This run uses the IHP SG13G2 PDK with a modified .lib file. The gates' delay, capacitance and power values were changed, so the results differ from those of the original IHP SG13G2. The other PDK files (.lef, .gds, wire RC) are unchanged.

<file path="src/rtl/p09_sprite_pkg.sv">
// Shared types and constants for the multi-sprite renderer: register map,
// control-bit layout, per-sprite state record and reset-value helpers.
package p09_sprite_pkg;

    localparam int POS_BITS_C   = 8;
    localparam int COLOR_BITS_C = 6;
    localparam int CTRL_BITS    = 4;

    // Control register bit positions
    localparam int CTRL_EN    = 0;
    localparam int CTRL_MOVE  = 1;
    localparam int CTRL_DIR_X = 2;   // 0 = +1, 1 = -1
    localparam int CTRL_DIR_Y = 3;   // 0 = +1, 1 = -1

    localparam logic [COLOR_BITS_C-1:0] DEFAULT_COLOR = 6'b110001;

    typedef enum logic [1:0] {
        ADDR_X     = 2'd0,
        ADDR_Y     = 2'd1,
        ADDR_COLOR = 2'd2,
        ADDR_CTRL  = 2'd3
    } cfg_addr_e;

    typedef struct packed {
        logic [POS_BITS_C-1:0]   x;
        logic [POS_BITS_C-1:0]   y;
        logic [COLOR_BITS_C-1:0] color;
        logic [CTRL_BITS-1:0]    ctrl;
    } sprite_state_t;

    // Rotate a colour left by n positions (n taken modulo the colour width)
    function automatic logic [COLOR_BITS_C-1:0] rotl_color(input logic [COLOR_BITS_C-1:0] c,
                                                           input int n);
        logic [COLOR_BITS_C-1:0] r;
        r = c;
        for (int k = 0; k < COLOR_BITS_C; k++) begin
            if (k < (n % COLOR_BITS_C)) begin
                r = {r[COLOR_BITS_C-2:0], r[COLOR_BITS_C-1]};
            end else begin
                r = r;
            end
        end
        return r;
    endfunction

    // Power-up state of sprite idx: staggered diagonally, moving down-right
    function automatic sprite_state_t reset_state(input int idx);
        sprite_state_t s;
        s.x     = POS_BITS_C'(16 * idx);
        s.y     = POS_BITS_C'(8 * idx);
        s.color = rotl_color(DEFAULT_COLOR, idx);
        s.ctrl  = 4'b0011;
        return s;
    endfunction

endpackage

</file>
<file path="src/rtl/p09_sprite_channel.sv">
// One sprite channel: config registers, bitmap store, per-line row fetch,
// visibility test, pixel bit and bounce movement.
module p09_sprite_channel
    import p09_sprite_pkg::*;
#(
    parameter int IDX           = 0,
    parameter int SPRITE_WIDTH  = 12,
    parameter int SPRITE_HEIGHT = 12,
    parameter int WIDTH_SMALL   = 100,
    parameter int HEIGHT_SMALL  = 75,
    parameter int POS_BITS      = POS_BITS_C,
    parameter int COLOR_BITS    = COLOR_BITS_C,
    parameter int ROW_BITS      = $clog2(SPRITE_HEIGHT)
) (
    input  logic                    clk,
    input  logic                    reset_n,
    input  logic                    next_frame,
    input  logic                    new_line,
    input  logic signed [POS_BITS:0] pos_h,
    input  logic signed [POS_BITS:0] pos_v,
    input  logic                    cfg_we,
    input  logic [1:0]              cfg_addr,
    input  logic [7:0]              cfg_wdata,
    input  logic                    bm_we,
    input  logic [ROW_BITS-1:0]     bm_row,
    input  logic [SPRITE_WIDTH-1:0] bm_data,
    output logic                    pix_bit,
    output logic [COLOR_BITS-1:0]   color
);

    // One extra bit beyond the signed position so x+width never wraps
    localparam int CW = POS_BITS + 2;
    localparam logic [POS_BITS-1:0] X_LIM = POS_BITS'(WIDTH_SMALL - SPRITE_WIDTH);
    localparam logic [POS_BITS-1:0] Y_LIM = POS_BITS'(HEIGHT_SMALL - SPRITE_HEIGHT);
    localparam sprite_state_t RST_STATE = reset_state(IDX);

    sprite_state_t             state_r;
    logic [SPRITE_WIDTH-1:0]   bitmap_r [SPRITE_HEIGHT];
    logic [SPRITE_WIDTH-1:0]   row_r;
    logic [SPRITE_WIDTH-1:0]   fetch_s;
    logic [SPRITE_WIDTH-1:0]   shifted_s;
    logic signed [CW-1:0]      h_s, v_s, x_lo_s, x_hi_s, y_lo_s, y_hi_s;
    logic [CW-1:0]             col_off_s, row_off_s;
    logic                      vis_h_s, vis_v_s, mv_en_s;
    logic [POS_BITS:0]         step_x_s, step_y_s;

    // One axis of bounce movement; returns {new_dir, new_pos}. Positions past
    // the upper bound flip and hold so an out-of-range sprite walks back in.
    function automatic logic [POS_BITS:0] step_axis(input logic [POS_BITS-1:0] p,
                                                    input logic dir_neg,
                                                    input logic [POS_BITS-1:0] lim);
        logic [POS_BITS:0] r;
        if (!dir_neg) begin
            if (p >= lim) begin
                r = {1'b1, p};
            end else begin
                r = {1'b0, p + POS_BITS'(1)};
            end
        end else begin
            if (p == POS_BITS'(0)) begin
                r = {1'b0, p};
            end else begin
                r = {1'b1, p - POS_BITS'(1)};
            end
        end
        return r;
    endfunction

    assign h_s       = {pos_h[POS_BITS], pos_h};
    assign v_s       = {pos_v[POS_BITS], pos_v};
    assign x_lo_s    = {2'b00, state_r.x};
    assign y_lo_s    = {2'b00, state_r.y};
    assign x_hi_s    = x_lo_s + CW'(SPRITE_WIDTH);
    assign y_hi_s    = y_lo_s + CW'(SPRITE_HEIGHT);
    assign vis_h_s   = (h_s >= x_lo_s) && (h_s < x_hi_s);
    assign vis_v_s   = (v_s >= y_lo_s) && (v_s < y_hi_s);
    assign col_off_s = h_s - x_lo_s;
    assign row_off_s = v_s - y_lo_s;
    assign shifted_s = row_r << col_off_s;
    assign pix_bit   = state_r.ctrl[CTRL_EN] & vis_h_s & vis_v_s & shifted_s[SPRITE_WIDTH-1];
    assign color     = state_r.color;
    assign mv_en_s   = next_frame & state_r.ctrl[CTRL_MOVE];
    assign step_x_s  = step_axis(state_r.x, state_r.ctrl[CTRL_DIR_X], X_LIM);
    assign step_y_s  = step_axis(state_r.y, state_r.ctrl[CTRL_DIR_Y], Y_LIM);

    // Select the bitmap row addressed by the current line offset
    always_comb begin
        fetch_s = '0;
        for (int r = 0; r < SPRITE_HEIGHT; r++) begin
            fetch_s = (row_off_s == CW'(r)) ? bitmap_r[r] : fetch_s;
        end
    end

    // Sprite registers: movement on frame end, config writes take precedence
    always_ff @(posedge clk or negedge reset_n) begin
        if (!reset_n) begin
            state_r <= RST_STATE;
        end else begin
            if (mv_en_s) begin
                state_r.x                <= step_x_s[POS_BITS-1:0];
                state_r.ctrl[CTRL_DIR_X] <= step_x_s[POS_BITS];
                state_r.y                <= step_y_s[POS_BITS-1:0];
                state_r.ctrl[CTRL_DIR_Y] <= step_y_s[POS_BITS];
            end
            if (cfg_we) begin
                case (cfg_addr_e'(cfg_addr))
                    ADDR_X:     state_r.x     <= POS_BITS'(cfg_wdata);
                    ADDR_Y:     state_r.y     <= POS_BITS'(cfg_wdata);
                    ADDR_COLOR: state_r.color <= cfg_wdata[COLOR_BITS-1:0];
                    ADDR_CTRL:  state_r.ctrl  <= cfg_wdata[CTRL_BITS-1:0];
                    default:    state_r       <= state_r;
                endcase
            end
        end
    end

    // Bitmap store and line buffer; a same-cycle write lands after the fetch
    always_ff @(posedge clk or negedge reset_n) begin
        if (!reset_n) begin
            row_r <= '0;
            for (int r = 0; r < SPRITE_HEIGHT; r++) begin
                bitmap_r[r] <= '0;
            end
        end else begin
            if (new_line) begin
                row_r <= vis_v_s ? fetch_s : '0;
            end
            if (bm_we && (bm_row < ROW_BITS'(SPRITE_HEIGHT))) begin
                bitmap_r[bm_row] <= bm_data;
            end
        end
    end

endmodule

</file>
<file path="src/rtl/p09_sprite_engine.sv">
// Multi-sprite renderer: per-pixel priority between sprite channels,
// registered render outputs and once-per-frame collision reporting.
module p09_sprite_engine
    import p09_sprite_pkg::*;
#(
    parameter int NUM_SPRITES   = 4,
    parameter int SPRITE_WIDTH  = 12,
    parameter int SPRITE_HEIGHT = 12,
    parameter int WIDTH_SMALL   = 100,
    parameter int HEIGHT_SMALL  = 75,
    parameter int POS_BITS      = POS_BITS_C,
    parameter int COLOR_BITS    = COLOR_BITS_C
) (
    input  logic                             clk,
    input  logic                             reset_n,
    input  logic                             next_frame,
    input  logic                             new_line,
    input  logic                             blank,
    input  logic signed [POS_BITS:0]         pos_h,
    input  logic signed [POS_BITS:0]         pos_v,
    input  logic                             cfg_we,
    input  logic [$clog2(NUM_SPRITES)-1:0]   cfg_sel,
    input  logic [1:0]                       cfg_addr,
    input  logic [7:0]                       cfg_wdata,
    input  logic                             bm_we,
    input  logic [$clog2(NUM_SPRITES)-1:0]   bm_sel,
    input  logic [$clog2(SPRITE_HEIGHT)-1:0] bm_row,
    input  logic [SPRITE_WIDTH-1:0]          bm_data,
    output logic                             sprite_hit,
    output logic [COLOR_BITS-1:0]            sprite_color,
    output logic [$clog2(NUM_SPRITES)-1:0]   hit_index,
    output logic [NUM_SPRITES-1:0]           collision_mask,
    output logic                             collision_irq
);

    localparam int SB = $clog2(NUM_SPRITES);

    logic [NUM_SPRITES-1:0] pix_bits_s;
    logic [COLOR_BITS-1:0]  color_s [NUM_SPRITES];
    logic                   win_found_s;
    logic [COLOR_BITS-1:0]  win_color_s;
    logic [SB-1:0]          win_idx_s;
    logic                   multi_s;
    logic [NUM_SPRITES-1:0] coll_bits_s;
    logic [NUM_SPRITES-1:0] acc_next_s;

    logic                   hit_r;
    logic [COLOR_BITS-1:0]  color_r;
    logic [SB-1:0]          idx_r;
    logic [NUM_SPRITES-1:0] acc_r;
    logic [NUM_SPRITES-1:0] mask_r;
    logic                   irq_r;

    for (genvar i = 0; i < NUM_SPRITES; i++) begin : g_ch
        p09_sprite_channel #(
            .IDX           (i),
            .SPRITE_WIDTH  (SPRITE_WIDTH),
            .SPRITE_HEIGHT (SPRITE_HEIGHT),
            .WIDTH_SMALL   (WIDTH_SMALL),
            .HEIGHT_SMALL  (HEIGHT_SMALL),
            .POS_BITS      (POS_BITS),
            .COLOR_BITS    (COLOR_BITS)
        ) u_ch (
            .clk        (clk),
            .reset_n    (reset_n),
            .next_frame (next_frame),
            .new_line   (new_line),
            .pos_h      (pos_h),
            .pos_v      (pos_v),
            .cfg_we     (cfg_we && (cfg_sel == SB'(i))),
            .cfg_addr   (cfg_addr),
            .cfg_wdata  (cfg_wdata),
            .bm_we      (bm_we && (bm_sel == SB'(i))),
            .bm_row     (bm_row),
            .bm_data    (bm_data),
            .pix_bit    (pix_bits_s[i]),
            .color      (color_s[i])
        );
    end

    // Lowest-indexed sprite with a set pixel wins; scan high to low
    always_comb begin
        win_found_s = 1'b0;
        win_color_s = '0;
        win_idx_s   = '0;
        for (int i = NUM_SPRITES - 1; i >= 0; i--) begin
            if (pix_bits_s[i]) begin
                win_found_s = 1'b1;
                win_color_s = color_s[i];
                win_idx_s   = SB'(i);
            end else begin
                win_found_s = win_found_s;
            end
        end
    end

    // Two or more set bits: clearing the lowest set bit leaves something
    assign multi_s     = |(pix_bits_s & (pix_bits_s - NUM_SPRITES'(1)));
    assign coll_bits_s = (!blank && multi_s) ? pix_bits_s : '0;
    assign acc_next_s  = acc_r | coll_bits_s;

    // Render output registers, blanked to zero during hblank/vblank
    always_ff @(posedge clk or negedge reset_n) begin
        if (!reset_n) begin
            hit_r   <= 1'b0;
            color_r <= '0;
            idx_r   <= '0;
        end else if (blank) begin
            hit_r   <= 1'b0;
            color_r <= '0;
            idx_r   <= '0;
        end else begin
            hit_r   <= win_found_s;
            color_r <= win_color_s;
            idx_r   <= win_idx_s;
        end
    end

    // Collision accumulator, latched into the mask at frame end with an irq pulse
    always_ff @(posedge clk or negedge reset_n) begin
        if (!reset_n) begin
            acc_r  <= '0;
            mask_r <= '0;
            irq_r  <= 1'b0;
        end else if (next_frame) begin
            mask_r <= acc_next_s;
            acc_r  <= '0;
            irq_r  <= |acc_next_s;
        end else begin
            acc_r  <= acc_next_s;
            irq_r  <= 1'b0;
        end
    end

    assign sprite_hit     = hit_r;
    assign sprite_color   = color_r;
    assign hit_index      = idx_r;
    assign collision_mask = mask_r;
    assign collision_irq  = irq_r;

endmodule

</file>
<file path="config.mk">
export PLATFORM = ihp-sg13g2
export DESIGN_NAME = p09_sprite_engine
export DESIGN_NICKNAME = d
export VERILOG_FILES = /design/src/rtl/p09_sprite_pkg.sv /design/src/rtl/p09_sprite_channel.sv /design/src/rtl/p09_sprite_engine.sv
export SDC_FILE = /design/constraint.sdc
export NUM_CORES = 2
export LEC_CHECK = 0
export ABC_AREA = 1
export BUFFER_PORTS_ARGS = -buffer_cell sg13g2_buf_2
export CAP_MARGIN = 10
export CORE_MARGIN = 20
export CORE_UTILIZATION = 40
export DETAILED_ROUTE_END_ITERATION = 10
export GPL_ROUTABILITY_DRIVEN = 0
export LIB_FILES = /design/modified/sg13g2_stdcell_typ_1p20V_25C.lib
export MAX_ROUTING_LAYER = Metal4
export SLEW_MARGIN = 20
export SYNTH_ARGS = -nofsm -noshare
export SYNTH_HDL_FRONTEND = slang
export SYNTH_SLANG_ARGS = --single-unit
</file>
<file path="constraint.sdc">
create_clock -name clk -period 3.2 [get_ports clk]
set_input_delay 0.64 -clock clk [delete_from_list [all_inputs] [get_ports clk]]
set_output_delay 0.64 -clock clk [all_outputs]
set_load 0.05 [all_outputs]
</file>
<file path="ihp-sg13g2_excerpts/config.mk">
# From ihp-sg13g2/config.mk (excerpt)
# A value set with ?= is a default, which the design's own settings replace.
export DONT_USE_CELLS += \
sg13g2_lgcp_1 \
sg13g2_sighold \
sg13g2_slgcp_1 \
sg13g2_dfrbp_2
export IO_PLACER_V ?= Metal2
export IO_PLACER_H ?= Metal3
export CORE_MARGIN ?= 17.5
export PLACE_DENSITY ?= 0.65
export MIN_ROUTING_LAYER    ?= Metal2
export MAX_ROUTING_LAYER    ?= Metal5
</file>
<file path="ihp-sg13g2_excerpts/tech.lef">
# From ihp-sg13g2/lef/sg13g2_tech.lef (excerpt)
LAYER Metal2
  TYPE ROUTING ;
  DIRECTION VERTICAL ;
  PITCH 0.48 ;
  WIDTH 0.20 ;
END Metal2
LAYER Metal3
  TYPE ROUTING ;
  DIRECTION HORIZONTAL ;
  PITCH 0.42 ;
  WIDTH 0.20 ;
END Metal3
LAYER Metal4
  TYPE ROUTING ;
  DIRECTION VERTICAL ;
  PITCH 0.48 ;
  WIDTH 0.20 ;
END Metal4
LAYER Metal5
  TYPE ROUTING ;
  DIRECTION HORIZONTAL ;
  PITCH 0.42 ;
  WIDTH 0.20 ;
END Metal5
# From ihp-sg13g2/lef/sg13g2_stdcell.lef (excerpt)
SITE CoreSite
  CLASS CORE ;
  SIZE 0.48 BY 3.78 ;
END CoreSite
</file>
<file path="ihp-sg13g2_excerpts/setRC.tcl">
# From ihp-sg13g2/setRC.tcl (excerpt)
# kohm/um and pF/um, for estimates until the routed wires are extracted.
set_layer_rc -layer Metal2 -resistance 2.53519E-03 -capacitance 1.69121E-04
set_layer_rc -layer Metal3 -resistance 1.54329E-03 -capacitance 1.82832E-04
set_layer_rc -layer Metal4 -resistance 6.31424E-04 -capacitance 1.66454E-04
set_layer_rc -layer Metal5 -resistance 6.84051E-04 -capacitance 8.57431E-05
set_wire_rc -signal -resistance 2.07259E-03 -capacitance 1.73072E-04
set_wire_rc -clock -resistance 2.48603E-03 -capacitance 1.44812E-04
</file>
<file path="ihp-sg13g2_excerpts/modified/cells.lib">
/* modified .lib: these are not the original PDK's values */
/* Excerpt of the modified library that the flow read. Cells: for some kinds of gate, the type with
   the most total area after synthesis. Some cells of the worst setup path after synthesis are
   included. Some of that path's arcs have their delay table, with only the index points near the
   path's slews and loads. Where several tables fit an arc's edges, the slowest sets its delay;
   tables that set no delay on this path are left out. Further tables are examples, with their first
   few index points only. Everything else is left out. */
/* /design/modified/sg13g2_stdcell_typ_1p20V_25C.lib (modified) */
library (sg13g2_stdcell_typ_1p20V_25C) {
  delay_model : table_lookup;
  capacitive_load_unit (1,pf);
  leakage_power_unit : "1pW";
  time_unit : "1ns";
  voltage_unit : "1V";
  input_threshold_pct_fall : 50;
  input_threshold_pct_rise : 50;
  nom_voltage : 1.2;
  output_threshold_pct_fall : 50;
  output_threshold_pct_rise : 50;
  slew_lower_threshold_pct_fall : 20;
  slew_lower_threshold_pct_rise : 20;
  slew_upper_threshold_pct_fall : 80;
  slew_upper_threshold_pct_rise : 80;
  power_lut_template (POWER_7x7ds1) {
    variable_1 : input_transition_time;
    variable_2 : total_output_net_capacitance;
  }
  lu_table_template (TIMING_DELAY_7x7ds1) {
    variable_1 : input_net_transition;
    variable_2 : total_output_net_capacitance;
  }
  power_lut_template (passive_POWER_7x1ds1) {
    variable_1 : input_transition_time;
  }
  cell (sg13g2_a21oi_1) {
    area : 9.072;
    cell_leakage_power : 100.74;
    pin (Y) {
      direction : "output";
      function : "!((A1*A2)+B1)";
    }
    pin (A1) {
      direction : "input";
      capacitance : 0.00409893;
    }
    pin (A2) {
      direction : "input";
      capacitance : 0.00414731;
    }
    pin (B1) {
      direction : "input";
      capacitance : 0.00391447;
    }
  }
  cell (sg13g2_a21oi_2) {
    area : 14.5152;
    pin (Y) {
      direction : "output";
      function : "!((A1*A2)+B1)";
      timing () {
        related_pin : "A2";
        timing_sense : negative_unate;
        timing_type : combinational;
        cell_rise (TIMING_DELAY_7x7ds1) {
          index_1 ("0.0186, 0.0966");
          index_2 ("0.001, 0.0468, 0.078");
          values ( \
            "0.0418162, 0.152293, 0.226363", \
            "0.0644099, 0.179462, 0.253637" \
          );
        }
      }
    }
    pin (A1) {
      direction : "input";
      capacitance : 0.00790573;
    }
    pin (A2) {
      direction : "input";
      capacitance : 0.00826918;
    }
    pin (B1) {
      direction : "input";
      capacitance : 0.00767055;
    }
  }
  cell (sg13g2_and2_1) {
    area : 9.072;
    cell_leakage_power : 90.8226;
    pin (X) {
      direction : "output";
      function : "(A*B)";
      timing () {
        related_pin : "A";
        timing_sense : positive_unate;
        timing_type : combinational;
        cell_rise (TIMING_DELAY_7x7ds1) {
          index_1 ("0.0186, 0.0966");
          index_2 ("0.001, 0.0234, 0.039");
          values ( \
            "0.0696124, 0.141836, 0.187724", \
            "0.103412, 0.176657, 0.222466" \
          );
        }
      }
    }
    pin (A) {
      direction : "input";
      capacitance : 0.00231373;
    }
    pin (B) {
      direction : "input";
      capacitance : 0.00230787;
    }
  }
  cell (sg13g2_buf_1) {
    area : 7.2576;
    cell_leakage_power : 71.7061;
    pin (X) {
      direction : "output";
      function : "A";
    }
    pin (A) {
      direction : "input";
      capacitance : 0.00255763;
    }
  }
  cell (sg13g2_buf_4) {
    area : 14.5152;
    pin (X) {
      direction : "output";
      function : "A";
      timing () {
        related_pin : "A";
        timing_sense : positive_unate;
        timing_type : combinational;
        cell_rise (TIMING_DELAY_7x7ds1) {
          index_1 ("0.0186, 0.0966");
          index_2 ("0.001, 0.0936");
          values ( \
            "0.0566902, 0.117178", \
            "0.0900496, 0.151483" \
          );
        }
      }
    }
    pin (A) {
      direction : "input";
      capacitance : 0.00418343;
    }
  }
  cell (sg13g2_dfrbpq_1) {
    area : 48.9888;
    cell_leakage_power : 479.885;
    pin (Q) {
      direction : "output";
      function : "IQ";
      timing () {
        related_pin : "CLK";
        timing_sense : non_unate;
        timing_type : rising_edge;
        cell_rise (TIMING_DELAY_7x7ds1) {
          index_1 ("0.0186, 0.0966, 0.174");
          index_2 ("0.001, 0.0234");
          values ( \
            "0.203206, 0.288023", \
            "0.252048, 0.337613", \
            "0.285418, 0.370825" \
          );
        }
      }
    }
    pin (CLK) {
      direction : "input";
      capacitance : 0.00329592;
      internal_power () {
        rise_power (passive_POWER_7x1ds1) {
          index_1 ("0.0186, 0.0966, 0.174");
          values ( \
            "0.00905838, 0.00874161, 0.00876326" \
          );
        }
      }
    }
    pin (D) {
      direction : "input";
      capacitance : 0.00168935;
    }
    pin (RESET_B) {
      direction : "input";
      capacitance : 0.00605313;
    }
    ff (IQ,IQN) {
      clear : "RESET_B'";
      clocked_on : "CLK";
      next_state : "D";
    }
  }
  cell (sg13g2_inv_1) {
    area : 5.4432;
    cell_leakage_power : 67.4134;
    pin (Y) {
      direction : "output";
      function : "!(A)";
    }
    pin (A) {
      direction : "input";
      capacitance : 0.0026954;
    }
  }
  cell (sg13g2_inv_4) {
    area : 10.8864;
    pin (Y) {
      direction : "output";
      function : "!(A)";
      timing () {
        related_pin : "A";
        timing_sense : negative_unate;
        timing_type : combinational;
        cell_rise (TIMING_DELAY_7x7ds1) {
          index_1 ("0.0186, 0.0966");
          index_2 ("0.001, 0.0936, 0.156");
          values ( \
            "0.0163758, 0.0827214, 0.12526", \
            "0.0304447, 0.124288, 0.168472" \
          );
        }
      }
    }
    pin (A) {
      direction : "input";
      capacitance : 0.0105478;
    }
  }
  cell (sg13g2_mux2_1) {
    area : 18.144;
    cell_leakage_power : 248.802;
    pin (X) {
      direction : "output";
      function : "(!S*A0)+(S*A1)";
      timing () {
        related_pin : "A0";
        timing_sense : positive_unate;
        timing_type : combinational;
        cell_rise (TIMING_DELAY_7x7ds1) {
          index_1 ("0.0186, 0.0966, 0.174");
          index_2 ("0.001, 0.0234, 0.039");
          values ( \
            "0.055989, 0.106037, 0.137495", \
            "0.081157, 0.13144, 0.162967", \
            "0.0982836, 0.1492, 0.180828" \
          );
        }
      }
    }
    pin (A0) {
      direction : "input";
      capacitance : 0.00342008;
    }
    pin (A1) {
      direction : "input";
      capacitance : 0.00354807;
    }
    pin (S) {
      direction : "input";
      capacitance : 0.00621188;
    }
  }
  cell (sg13g2_nand2_1) {
    area : 7.2576;
    cell_leakage_power : 51.9972;
    pin (Y) {
      direction : "output";
      function : "!(A*B)";
      timing () {
        related_pin : "A";
        timing_sense : negative_unate;
        timing_type : combinational;
        cell_fall (TIMING_DELAY_7x7ds1) {
          index_1 ("0.0186, 0.0966, 0.174");
          index_2 ("0.001, 0.0234");
          values ( \
            "0.0286418, 0.117935", \
            "0.0502846, 0.157319", \
            "0.0624841, 0.191138" \
          );
        }
      }
      internal_power () {
        related_pin : "B";
        rise_power (POWER_7x7ds1) {
          index_1 ("0.0186, 0.0966, 0.174");
          index_2 ("0.001, 0.0234, 0.039");
          values ( \
            "0.00184142, 0.0019807, 0.0019574", \
            "0.00169741, 0.0018522, 0.0018571", \
            "0.00180724, 0.00179398, 0.00182901" \
          );
        }
      }
    }
    pin (A) {
      direction : "input";
      capacitance : 0.00297251;
    }
    pin (B) {
      direction : "input";
      capacitance : 0.00306746;
    }
  }
  cell (sg13g2_nor2_1) {
    area : 7.2576;
    cell_leakage_power : 99.5082;
    pin (Y) {
      direction : "output";
      function : "!(A+B)";
    }
    pin (A) {
      direction : "input";
      capacitance : 0.00370963;
    }
    pin (B) {
      direction : "input";
      capacitance : 0.00356125;
    }
  }
  cell (sg13g2_nor2b_1) {
    area : 9.072;
    pin (Y) {
      direction : "output";
      function : "!(A+!B_N)";
      timing () {
        related_pin : "A";
        timing_sense : negative_unate;
        timing_type : combinational;
        cell_fall (TIMING_DELAY_7x7ds1) {
          index_1 ("0.0186, 0.0966, 0.174");
          index_2 ("0.001, 0.0234");
          values ( \
            "0.0192411, 0.064867", \
            "0.0379097, 0.105413", \
            "0.0479435, 0.135652" \
          );
        }
      }
    }
    pin (A) {
      direction : "input";
      capacitance : 0.00356665;
    }
    pin (B_N) {
      direction : "input";
      capacitance : 0.00276443;
    }
  }
  cell (sg13g2_o21ai_1) {
    area : 9.072;
    cell_leakage_power : 89.9144;
    pin (Y) {
      direction : "output";
      function : "!((A1+A2)*B1)";
      timing () {
        related_pin : "B1";
        timing_sense : negative_unate;
        timing_type : combinational;
        when : "(!A1 * A2)";
        cell_rise (TIMING_DELAY_7x7ds1) {
          index_1 ("0.0186, 0.0966");
          index_2 ("0.001, 0.0234");
          values ( \
            "0.0319778, 0.126713", \
            "0.0609902, 0.179652" \
          );
        }
      }
      internal_power () {
        related_pin : "B1";
        rise_power (POWER_7x7ds1) {
          index_1 ("0.0186, 0.0966, 0.174");
          index_2 ("0.001, 0.0234, 0.039");
          values ( \
            "0.00179519, 0.00233957, 0.00233149", \
            "0.00163261, 0.00208938, 0.00213069", \
            "0.00178979, 0.00193604, 0.00208058" \
          );
        }
      }
    }
    pin (A1) {
      direction : "input";
      capacitance : 0.00337155;
    }
    pin (A2) {
      direction : "input";
      capacitance : 0.0033406;
    }
    pin (B1) {
      direction : "input";
      capacitance : 0.00320963;
    }
  }
  cell (sg13g2_or2_2) {
    area : 10.8864;
    cell_leakage_power : 156.351;
    pin (X) {
      direction : "output";
      function : "(A+B)";
      timing () {
        related_pin : "A";
        timing_sense : positive_unate;
        timing_type : combinational;
        cell_rise (TIMING_DELAY_7x7ds1) {
          index_1 ("0.0186, 0.0966");
          index_2 ("0.001, 0.0468, 0.078");
          values ( \
            "0.0852191, 0.176879, 0.232756", \
            "0.138396, 0.23104, 0.286895" \
          );
        }
      }
    }
    pin (A) {
      direction : "input";
      capacitance : 0.00334028;
    }
    pin (B) {
      direction : "input";
      capacitance : 0.00310574;
    }
  }
  cell (sg13g2_xnor2_1) {
    area : 14.5152;
    cell_leakage_power : 112.965;
    pin (Y) {
      direction : "output";
      function : "!(A^B)";
      timing () {
        related_pin : "B";
        timing_sense : positive_unate;
        timing_type : combinational;
        when : "A";
        cell_fall (TIMING_DELAY_7x7ds1) {
          index_1 ("0.0186, 0.0966");
          index_2 ("0.001, 0.0234, 0.039");
          values ( \
            "0.0561131, 0.127288, 0.176913", \
            "0.0810872, 0.154144, 0.203941" \
          );
        }
      }
    }
    pin (A) {
      direction : "input";
      capacitance : 0.00528448;
    }
    pin (B) {
      direction : "input";
      capacitance : 0.00478301;
    }
  }
}
</file>
The following results are with the modified .lib, not the original.
# Word-level counts from Yosys, hierarchy flattened
# Index checks and enable logic that the tools add are counted.
[totals]
in_bits = 55
word_cells = 390
out_inout_bits = 14
ff_bits = 746
[classes]
n_addsub = 33
n_shift = 4
reduce_logical = 48
mux = 128
n_lt_le_gt_ge = 27
eq_ne = 53
n_bitwise = 19
[ops]
columns = ["operator", "n"]
rows = [
  ["$mux 12", 53],
  ["$bwmux 144", 4],
  ["$mux 9", 24],
  ["$eq 10x3->1 const B", 16],
  ["$eq 10x4->1 const B", 16],
  ["$mux 26", 4],
  ["$eq 10x2->1 const B", 8],
  ["$lt 9x10->1", 8],
  ["$sub 9x9->10", 8],
  ["$add 8x4->9 const B", 8],
  ["$ge 9x9->1", 8],
  ["$add 8x1->8 const B", 8],
  ["$logic_not 8->1", 8],
  ["$mux 16", 4],
  ["$mux 8", 8],
  ["$sub 8x1->8 const B", 8],
  ["$mux 6", 9],
  ["$demux 12 s4", 1],
  ["$shl 12x10->12", 4],
  ["$eq 10x1->1 const B", 4],
  ["$logic_not 10->1", 4],
  ["$ge 8x6->1 const B", 4],
  ["$ge 8x7->1 const B", 4],
  ["$mux 4", 6],
  ["other kinds (17)", 83],
]

# Depth between registers and ports, before layout
[depth]
word_depth = 15
ltp_mapped = 25
ltp_nobuf = 23

# Cells and area by module
# A second synthesis with hierarchy kept.
[hier_totals]
hier_cells = 5436
hier_area_um2 = 75127.1
[modules_own_cells]
columns = ["module", "n_inst", "area_per_inst_um2", "cells_each"]
rows = [
  ["p09_sprite_channel (g_ch[0].u_ch)", 1, 18488.4, 1354],
  ["p09_sprite_channel (g_ch[1].u_ch)", 1, 18479.2, 1345],
  ["p09_sprite_channel (g_ch[2].u_ch)", 1, 18462.8, 1341],
  ["p09_sprite_channel (g_ch[3].u_ch)", 1, 18049.2, 1298],
  ["p09_sprite_engine", 1, 1647.5, 98],
]

# Worst setup path after synthesis
# OpenSTA, ideal clock, no wires.
[synth_path]
path_kind = "in2reg"
start = "input port pos_v[1]"
end = "register g_ch[0].u_ch.row_r[4]"
path_slack_ns = 1.073
path_stages = 22
n_path_buf = 2
required_time_ns = 3.043
arrival_time_ns = 1.969
cell_sequence = "buf_16 inv_4 nand2_1 a21oi_2 nand2_2 nand3_1 nand2_2 nand2_1 nand2_2 nand2_2 nand2_1 xnor2_1 nor3_1 nand2_2 nor2b_2 nand2_2 nor2_2 buf_4 nand2_1 o21ai_1 nor2b_1 a21oi_1"
[synth_via]
elab_chain_len = 15
elab_cells_between_ends = 29
cone_classes = "add/sub: 1; order compare: 2; eq/ne: 11; mux: 13; reduce/logical: 2"
[synth_lines]
columns = ["item", "line_no", "rtl"]
rows = [
  ["start: declaration", "p09_sprite_engine.sv:20", "input logic signed [POS_BITS:0] pos_v,"],
  ["$sub 9x9->10", "p09_sprite_channel.sv:78", "assign row_off_s = v_s - y_lo_s;"],
  ["$logic_not 10->1", "p09_sprite_channel.sv:90", "fetch_s = (row_off_s == CW'(r)) ? bitmap_r[r] : fetch_s;"],
  ["$mux 12 (12 in series)", "p09_sprite_channel.sv:90", ""],
  ["$mux 12 *", "p09_sprite_channel.sv:126", "row_r <= vis_v_s ? fetch_s : '0;"],
  ["end signal: assignment", "p09_sprite_channel.sv:126", ""],
  ["end: declaration", "p09_sprite_channel.sv:39", "logic [SPRITE_WIDTH-1:0] row_r;"],
]
# Every way passes the cells marked *; elsewhere a longest branch is shown, timed or not.
# A chain may end at the register's enable or synchronous reset.

# Final worst setup path
[layout_path]
start = "input port pos_v[0]"
end = "register g_ch[2].u_ch.row_r[2]"
[layout_via]
elab_chain_len = 15
elab_cells_between_ends = 29
cone_classes = "add/sub: 1; order compare: 2; eq/ne: 11; mux: 13; reduce/logical: 2"
[layout_lines]
columns = ["item", "line_no"]
rows = [
  ["$sub 9x9->10", "p09_sprite_channel.sv:78"],
  ["$logic_not 10->1", "p09_sprite_channel.sv:90"],
  ["$mux 12 (12 in series)", "p09_sprite_channel.sv:90"],
  ["$mux 12 *", "p09_sprite_channel.sv:126"],
  ["end signal: assignment", "p09_sprite_channel.sv:126"],
  ["end: declaration", "p09_sprite_channel.sv:39"],
]
# Marked as above.

# Cells and area after synthesis, for the excerpt's cell types
[synth_cell_usage]
columns = ["cell_type", "n", "area_um2"]
rows = [
  ["dfrbpq_1", 746, 36545.6],
  ["nand2_1", 1283, 9311.5],
  ["o21ai_1", 674, 6114.5],
  ["nor2_1", 461, 3345.8],
  ["a21oi_1", 321, 2912.1],
  ["nor2b_1", 240, 2177.3],
  ["buf_1", 295, 2141.0],
  ["inv_1", 270, 1469.7],
  ["xnor2_1", 92, 1335.4],
  ["buf_4", 29, 420.9],
  ["mux2_1", 17, 308.4],
  ["inv_4", 20, 217.7],
  ["a21oi_2", 8, 116.1],
  ["and2_1", 9, 81.6],
  ["or2_2", 1, 10.9],
  ["other types (21)", 676, 7298.2],
  ["total", 5142, 73806.9],
]

# Slew, load and delay along the worst setup path after synthesis
# OpenSTA, ideal clock, no wires.
[synth_launch]
path_kind = "in2reg"
input_arrival_ns = 0.6400
[synth_arcs]
columns = ["cell_type", "pins", "edges", "input_transition_ns", "fanout", "load_cap_pF", "cell_delay_ns"]
rows = [
  ["buf_16", "A to X", "fall to fall", 0.0000, 4, 0.0256, 0.0469],
  ["inv_4", "A to Y", "fall to rise", 0.0161, 6, 0.0240, 0.0322],
  ["nand2_1", "A to Y", "rise to fall", 0.0308, 2, 0.0109, 0.0726],
  ["a21oi_2", "A2 to Y", "fall to rise", 0.0704, 3, 0.0130, 0.0866],
  ["nand2_2", "A to Y", "rise to fall", 0.0678, 2, 0.0059, 0.0504],
  ["nand3_1", "A to Y", "fall to rise", 0.0370, 1, 0.0058, 0.0437],
  ["nand2_2", "A to Y", "rise to fall", 0.0487, 2, 0.0077, 0.0491],
  ["nand2_1", "A to Y", "fall to rise", 0.0385, 1, 0.0058, 0.0410],
  ["nand2_2", "A to Y", "rise to fall", 0.0415, 2, 0.0104, 0.0530],
  ["nand2_2", "A to Y", "fall to rise", 0.0445, 2, 0.0060, 0.0330],
  ["nand2_1", "A to Y", "rise to fall", 0.0340, 1, 0.0048, 0.0485],
  ["xnor2_1", "B to Y", "fall to fall", 0.0400, 1, 0.0034, 0.0708],
  ["nor3_1", "C to Y", "fall to rise", 0.0338, 2, 0.0089, 0.1150],
  ["nand2_2", "A to Y", "rise to fall", 0.1317, 2, 0.0135, 0.0855],
  ["nor2b_2", "A to Y", "fall to rise", 0.0663, 2, 0.0117, 0.0680],
  ["nand2_2", "A to Y", "rise to fall", 0.0646, 3, 0.0168, 0.0749],
  ["nor2_2", "B to Y", "fall to rise", 0.0704, 3, 0.0104, 0.0678],
  ["buf_4", "A to X", "rise to rise", 0.0603, 10, 0.0373, 0.0984],
  ["nand2_1", "A to Y", "rise to fall", 0.0438, 1, 0.0031, 0.0446],
  ["o21ai_1", "B1 to Y", "fall to rise", 0.0334, 1, 0.0037, 0.0492],
  ["nor2b_1", "A to Y", "rise to fall", 0.0936, 1, 0.0041, 0.0464],
  ["a21oi_1", "A2 to Y", "fall to rise", 0.0305, 1, 0.0017, 0.0519],
]
[synth_capture]
arrival_time_ns = 1.9695
required_time_ns = 3.0429
path_slack_ns = 1.0734

The following results are with the modified .lib, not the original.
==> impl_metrics.env <==
export IMPL_io_pins=69
export IMPL_ys_flop_type="dfrbpq_1"
export IMPL_firstDrtPassIters=5
export IMPL_grt_max_degree=17
export IMPL_finalSetupTns_ps=0
export IMPL_ant_nets=0
export IMPL_layout_min_cycle_time_ps=2680
export IMPL_drc=0
export IMPL_synth_area_leaders="dfrbpq_1 50%, nand2_1 13%, o21ai_1 8.3%"
export IMPL_avgSynthCellArea_um2=14.4
export IMPL_syn_cell_area_um2=73800
export IMPL_synth_most_common_cell="nand2_1"
export IMPL_worst_pin_slew_ps=539
export IMPL_clock_latency_ps=290
export IMPL_leakage_nw=5050
export IMPL_cpMaxStageDelayCell="nand2_1"
export IMPL_drt_wl_total_um=178000
export IMPL_finClkSkew_ps=11.4
export IMPL_outcome="finished with violations"
export IMPL_die_h_um=470
export IMPL_whs_ps=350
export IMPL_crit_fanout=8
export IMPL_numCtsBuffers=111
export IMPL_htree_levels=4
export IMPL_cts_resized=0
export IMPL_ys_types=36
export IMPL_cts_buffer_depth=3
export IMPL_worstPathCellList="buf_2, inv_8, nand2_1, a21oi_2, nand2_2, nand3_1, nand2_2, nand2_2, nand2_2, nand2_2, nand3_1, nand2_2, xnor2_1, nand2_1, nor2_1, nand2_1, buf_1, nor2b_1, nor3_1, nand2_1, nor2_1, a21oi_1"
export IMPL_cp_common_cell="nand2_2"
export IMPL_synth_top_cells_by_count="1,283 x nand2_1, 746 x dfrbpq_1, 674 x o21ai_1"
export IMPL_crit_arrival_ps=2800
export IMPL_setup_violations=0
export IMPL_grt_overflow=0
export IMPL_postCtsSetupRepairBufs=0
export IMPL_power_density_nw_per_um2=327
export IMPL_port_buffers=68
export IMPL_grt_pass1_vias=35800
export IMPL_peakVddDrop_uv=8000
export IMPL_worst_path_largest_cell_delay_ps=420
export IMPL_grtUsageTotal_pct=14.0
export IMPL_vias=35900
export IMPL_cts_tree="built"
export IMPL_dieArea_um2=220000
export IMPL_max_cap_violations=0
export IMPL_path_class="in2reg"
export IMPL_synth_fp_nets=5197
export IMPL_synthToLayoutAreaGrowth_pct=7.45
export IMPL_final_layout_size_suffix_gt1_share_pct=6.09
export IMPL_yosys_register_bits=746
export IMPL_via_per_inst=6.66
export IMPL_cp_data_required_time_ps=3330
export IMPL_cts_sinks=746
export IMPL_coreArea_um2=182000
export IMPL_yosys_area_top_type="dfrbpq_1"
export IMPL_layout_worst_path_cycle_share_pct=83.6
export IMPL_hold_class="reg2reg"
export IMPL_yosysSeqAreaShare_pct=49.5
export IMPL_path_clk_slew_ps=20
export IMPL_rsz0062_at_grt="no"
export IMPL_grt_pass1_wl_um=264000
export IMPL_clockRootBuffer="buf_16"
export IMPL_cts_hold_buffers=0
export IMPL_syn_inst=5142
export IMPL_violations="max-fanout violations"
export IMPL_wl_per_cell_um=33.1
export IMPL_yosys_warnings=1
export IMPL_r2r_setup_slack_ps=590
export IMPL_dr_first_iter_drc_count=2179
export IMPL_critPathLaunchType="primary input"
export IMPL_start_util_pct=40.6
export IMPL_n_tap_cell=0
export IMPL_hold_viol_final=0
export IMPL_num_rows=112
export IMPL_maxSlewViolCount=0
export IMPL_cp_end_kind="flop"
export IMPL_die_x_um=470
export IMPL_drv_fanout=1
export IMPL_nets=5443
export IMPL_antenna_found_initial=4
export IMPL_max_freq_ghz=0.374
export IMPL_synth_top_area_share_pct=49.5
export IMPL_dpl_hpwl_um=140000
export IMPL_relSlewSlack_pct=78.5
[worst max-delay path: cells and delay by family]
family	cells	cell delay, ps
xor gates and xnor gates	1	80
buffers and inverters	3	270
and+or+nand+nor	16	1640
AOI/OAI and AO/OA	2	170
[sequential cells by signal, summed over array words and instances, names as in the netlist]
signal / cells
collision_irq: 1
hit_index: 2
g_ch.u_ch.state_r: 80
g_ch.u_ch.bitmap_r: 576
sprite_color: 6
collision_mask: 4
sprite_hit: 1
acc_r: 4
g_ch.u_ch.row_r: 48
g_ch.u_ch.color: 24
[power breakdown]
part	switching, W	total (W)	internal (W)
sequential	0.000838	0.0126	0.0117
combinational	0.00354	0.00543	0.00189
clock	0.00316	0.00795	0.00479
total	0.00754	0.0260	0.0184
[layout by cell type (no fill, tap or decap), types with 7 or more instances in the layout]
| cell | Yosys | layout |
|---|---|---|
| nand3_1 | 174 | 174 |
| nand2_1 | 1283 | 1283 |
| a22oi_1 | 77 | 77 |
| dfrbpq_1 | 746 | 746 |
| inv_4 | 20 | 20 |
| nand4_1 | 12 | 12 |
| buf_16 | 7 | 113 |
| and2_1 | 9 | 9 |
| nand3b_1 | 9 | 9 |
| nor2_2 | 18 | 18 |
| inv_1 | 270 | 270 |
| o21ai_1 | 674 | 674 |
| nor3_1 | 98 | 98 |
| a21oi_1 | 321 | 321 |
| buf_2 | 62 | 74 |
| nand2_2 | 50 | 50 |
| nand2b_1 | 38 | 38 |
| buf_1 | 295 | 463 |
| xnor2_1 | 92 | 92 |
| nor2_1 | 461 | 461 |
| mux2_1 | 17 | 17 |
| a21oi_2 | 8 | 8 |
| xor2_1 | 27 | 27 |
| a221oi_1 | 23 | 23 |
| nor3_2 | 7 | 7 |
| inv_2 | 25 | 25 |
| nor2b_1 | 240 | 240 |
| a21o_1 | 21 | 21 |
[layout make-up]
class / instances / area, um^2
Timing Repair Buffer: 539 / 4070
Sequential cell: 746 / 36500
Clock buffer: 113 / 5130
Inverter: 318 / 1920
Fill cell: 11100 / 102000
Multi-Input combinational cell: 3672 / 31600
Clock inverter: 1 / 18.1
Antenna cell: 4 / 21.8
[logic make-up after synthesis]
family / share of synthesized area (%)
DFF: 49.5
xor gates and xnor gates: 2.34
and+or+nand+nor: 25.7
AOI/OAI and AO/OA: 14.3
buffers and inverters: 7.67
muxes: 0.418
[worst paths after layout]
kind                                          startpoint                    endpoint  cells after the start
worst max-delay path                            pos_v[0]       g_ch[2].u_ch.row_r[2]                     22
worst min-delay path                            acc_r[2]                    acc_r[2]                      2
worst max register to register  g_ch[2].u_ch.state_r[11]       g_ch[2].u_ch.row_r[2]                     20
worst min register to register                  acc_r[2]                    acc_r[2]                      2
max in group asynchronous                        reset_n  g_ch[0].u_ch.bitmap_r[106]                      6
min in group asynchronous                        reset_n   g_ch[0].u_ch.bitmap_r[95]                      2
[layer usage]
| metal | global-route usage [%] | routed length [um] | vias to the layer above |
|---|---|---|---|
| Metal5 | - | 0 | - |
| Metal2 | 23.1 | 85000 | 17300 |
| Metal4 | 0.162 | 7310 | 0 |
| Metal1 | - | - | 17700 |
| Metal3 | 17.9 | 86100 | 975 |
[per-stage QoR]
step	util, %	setup WS (ps)	power [W]	instance area (um^2)	cells
floorplan	-	1070	0.0166	73800	5142
global placement	40.8	365	0.0179	74100	5275
detailed placement	40.8	280	0.0180	74100	5275
CTS	43.6	610	0.0259	79300	5389
global route	43.7	383	0.0270	79300	5393
finish	43.7	525	0.0260	79300	5393
Note: power is estimated with default switching activity, not from simulation.
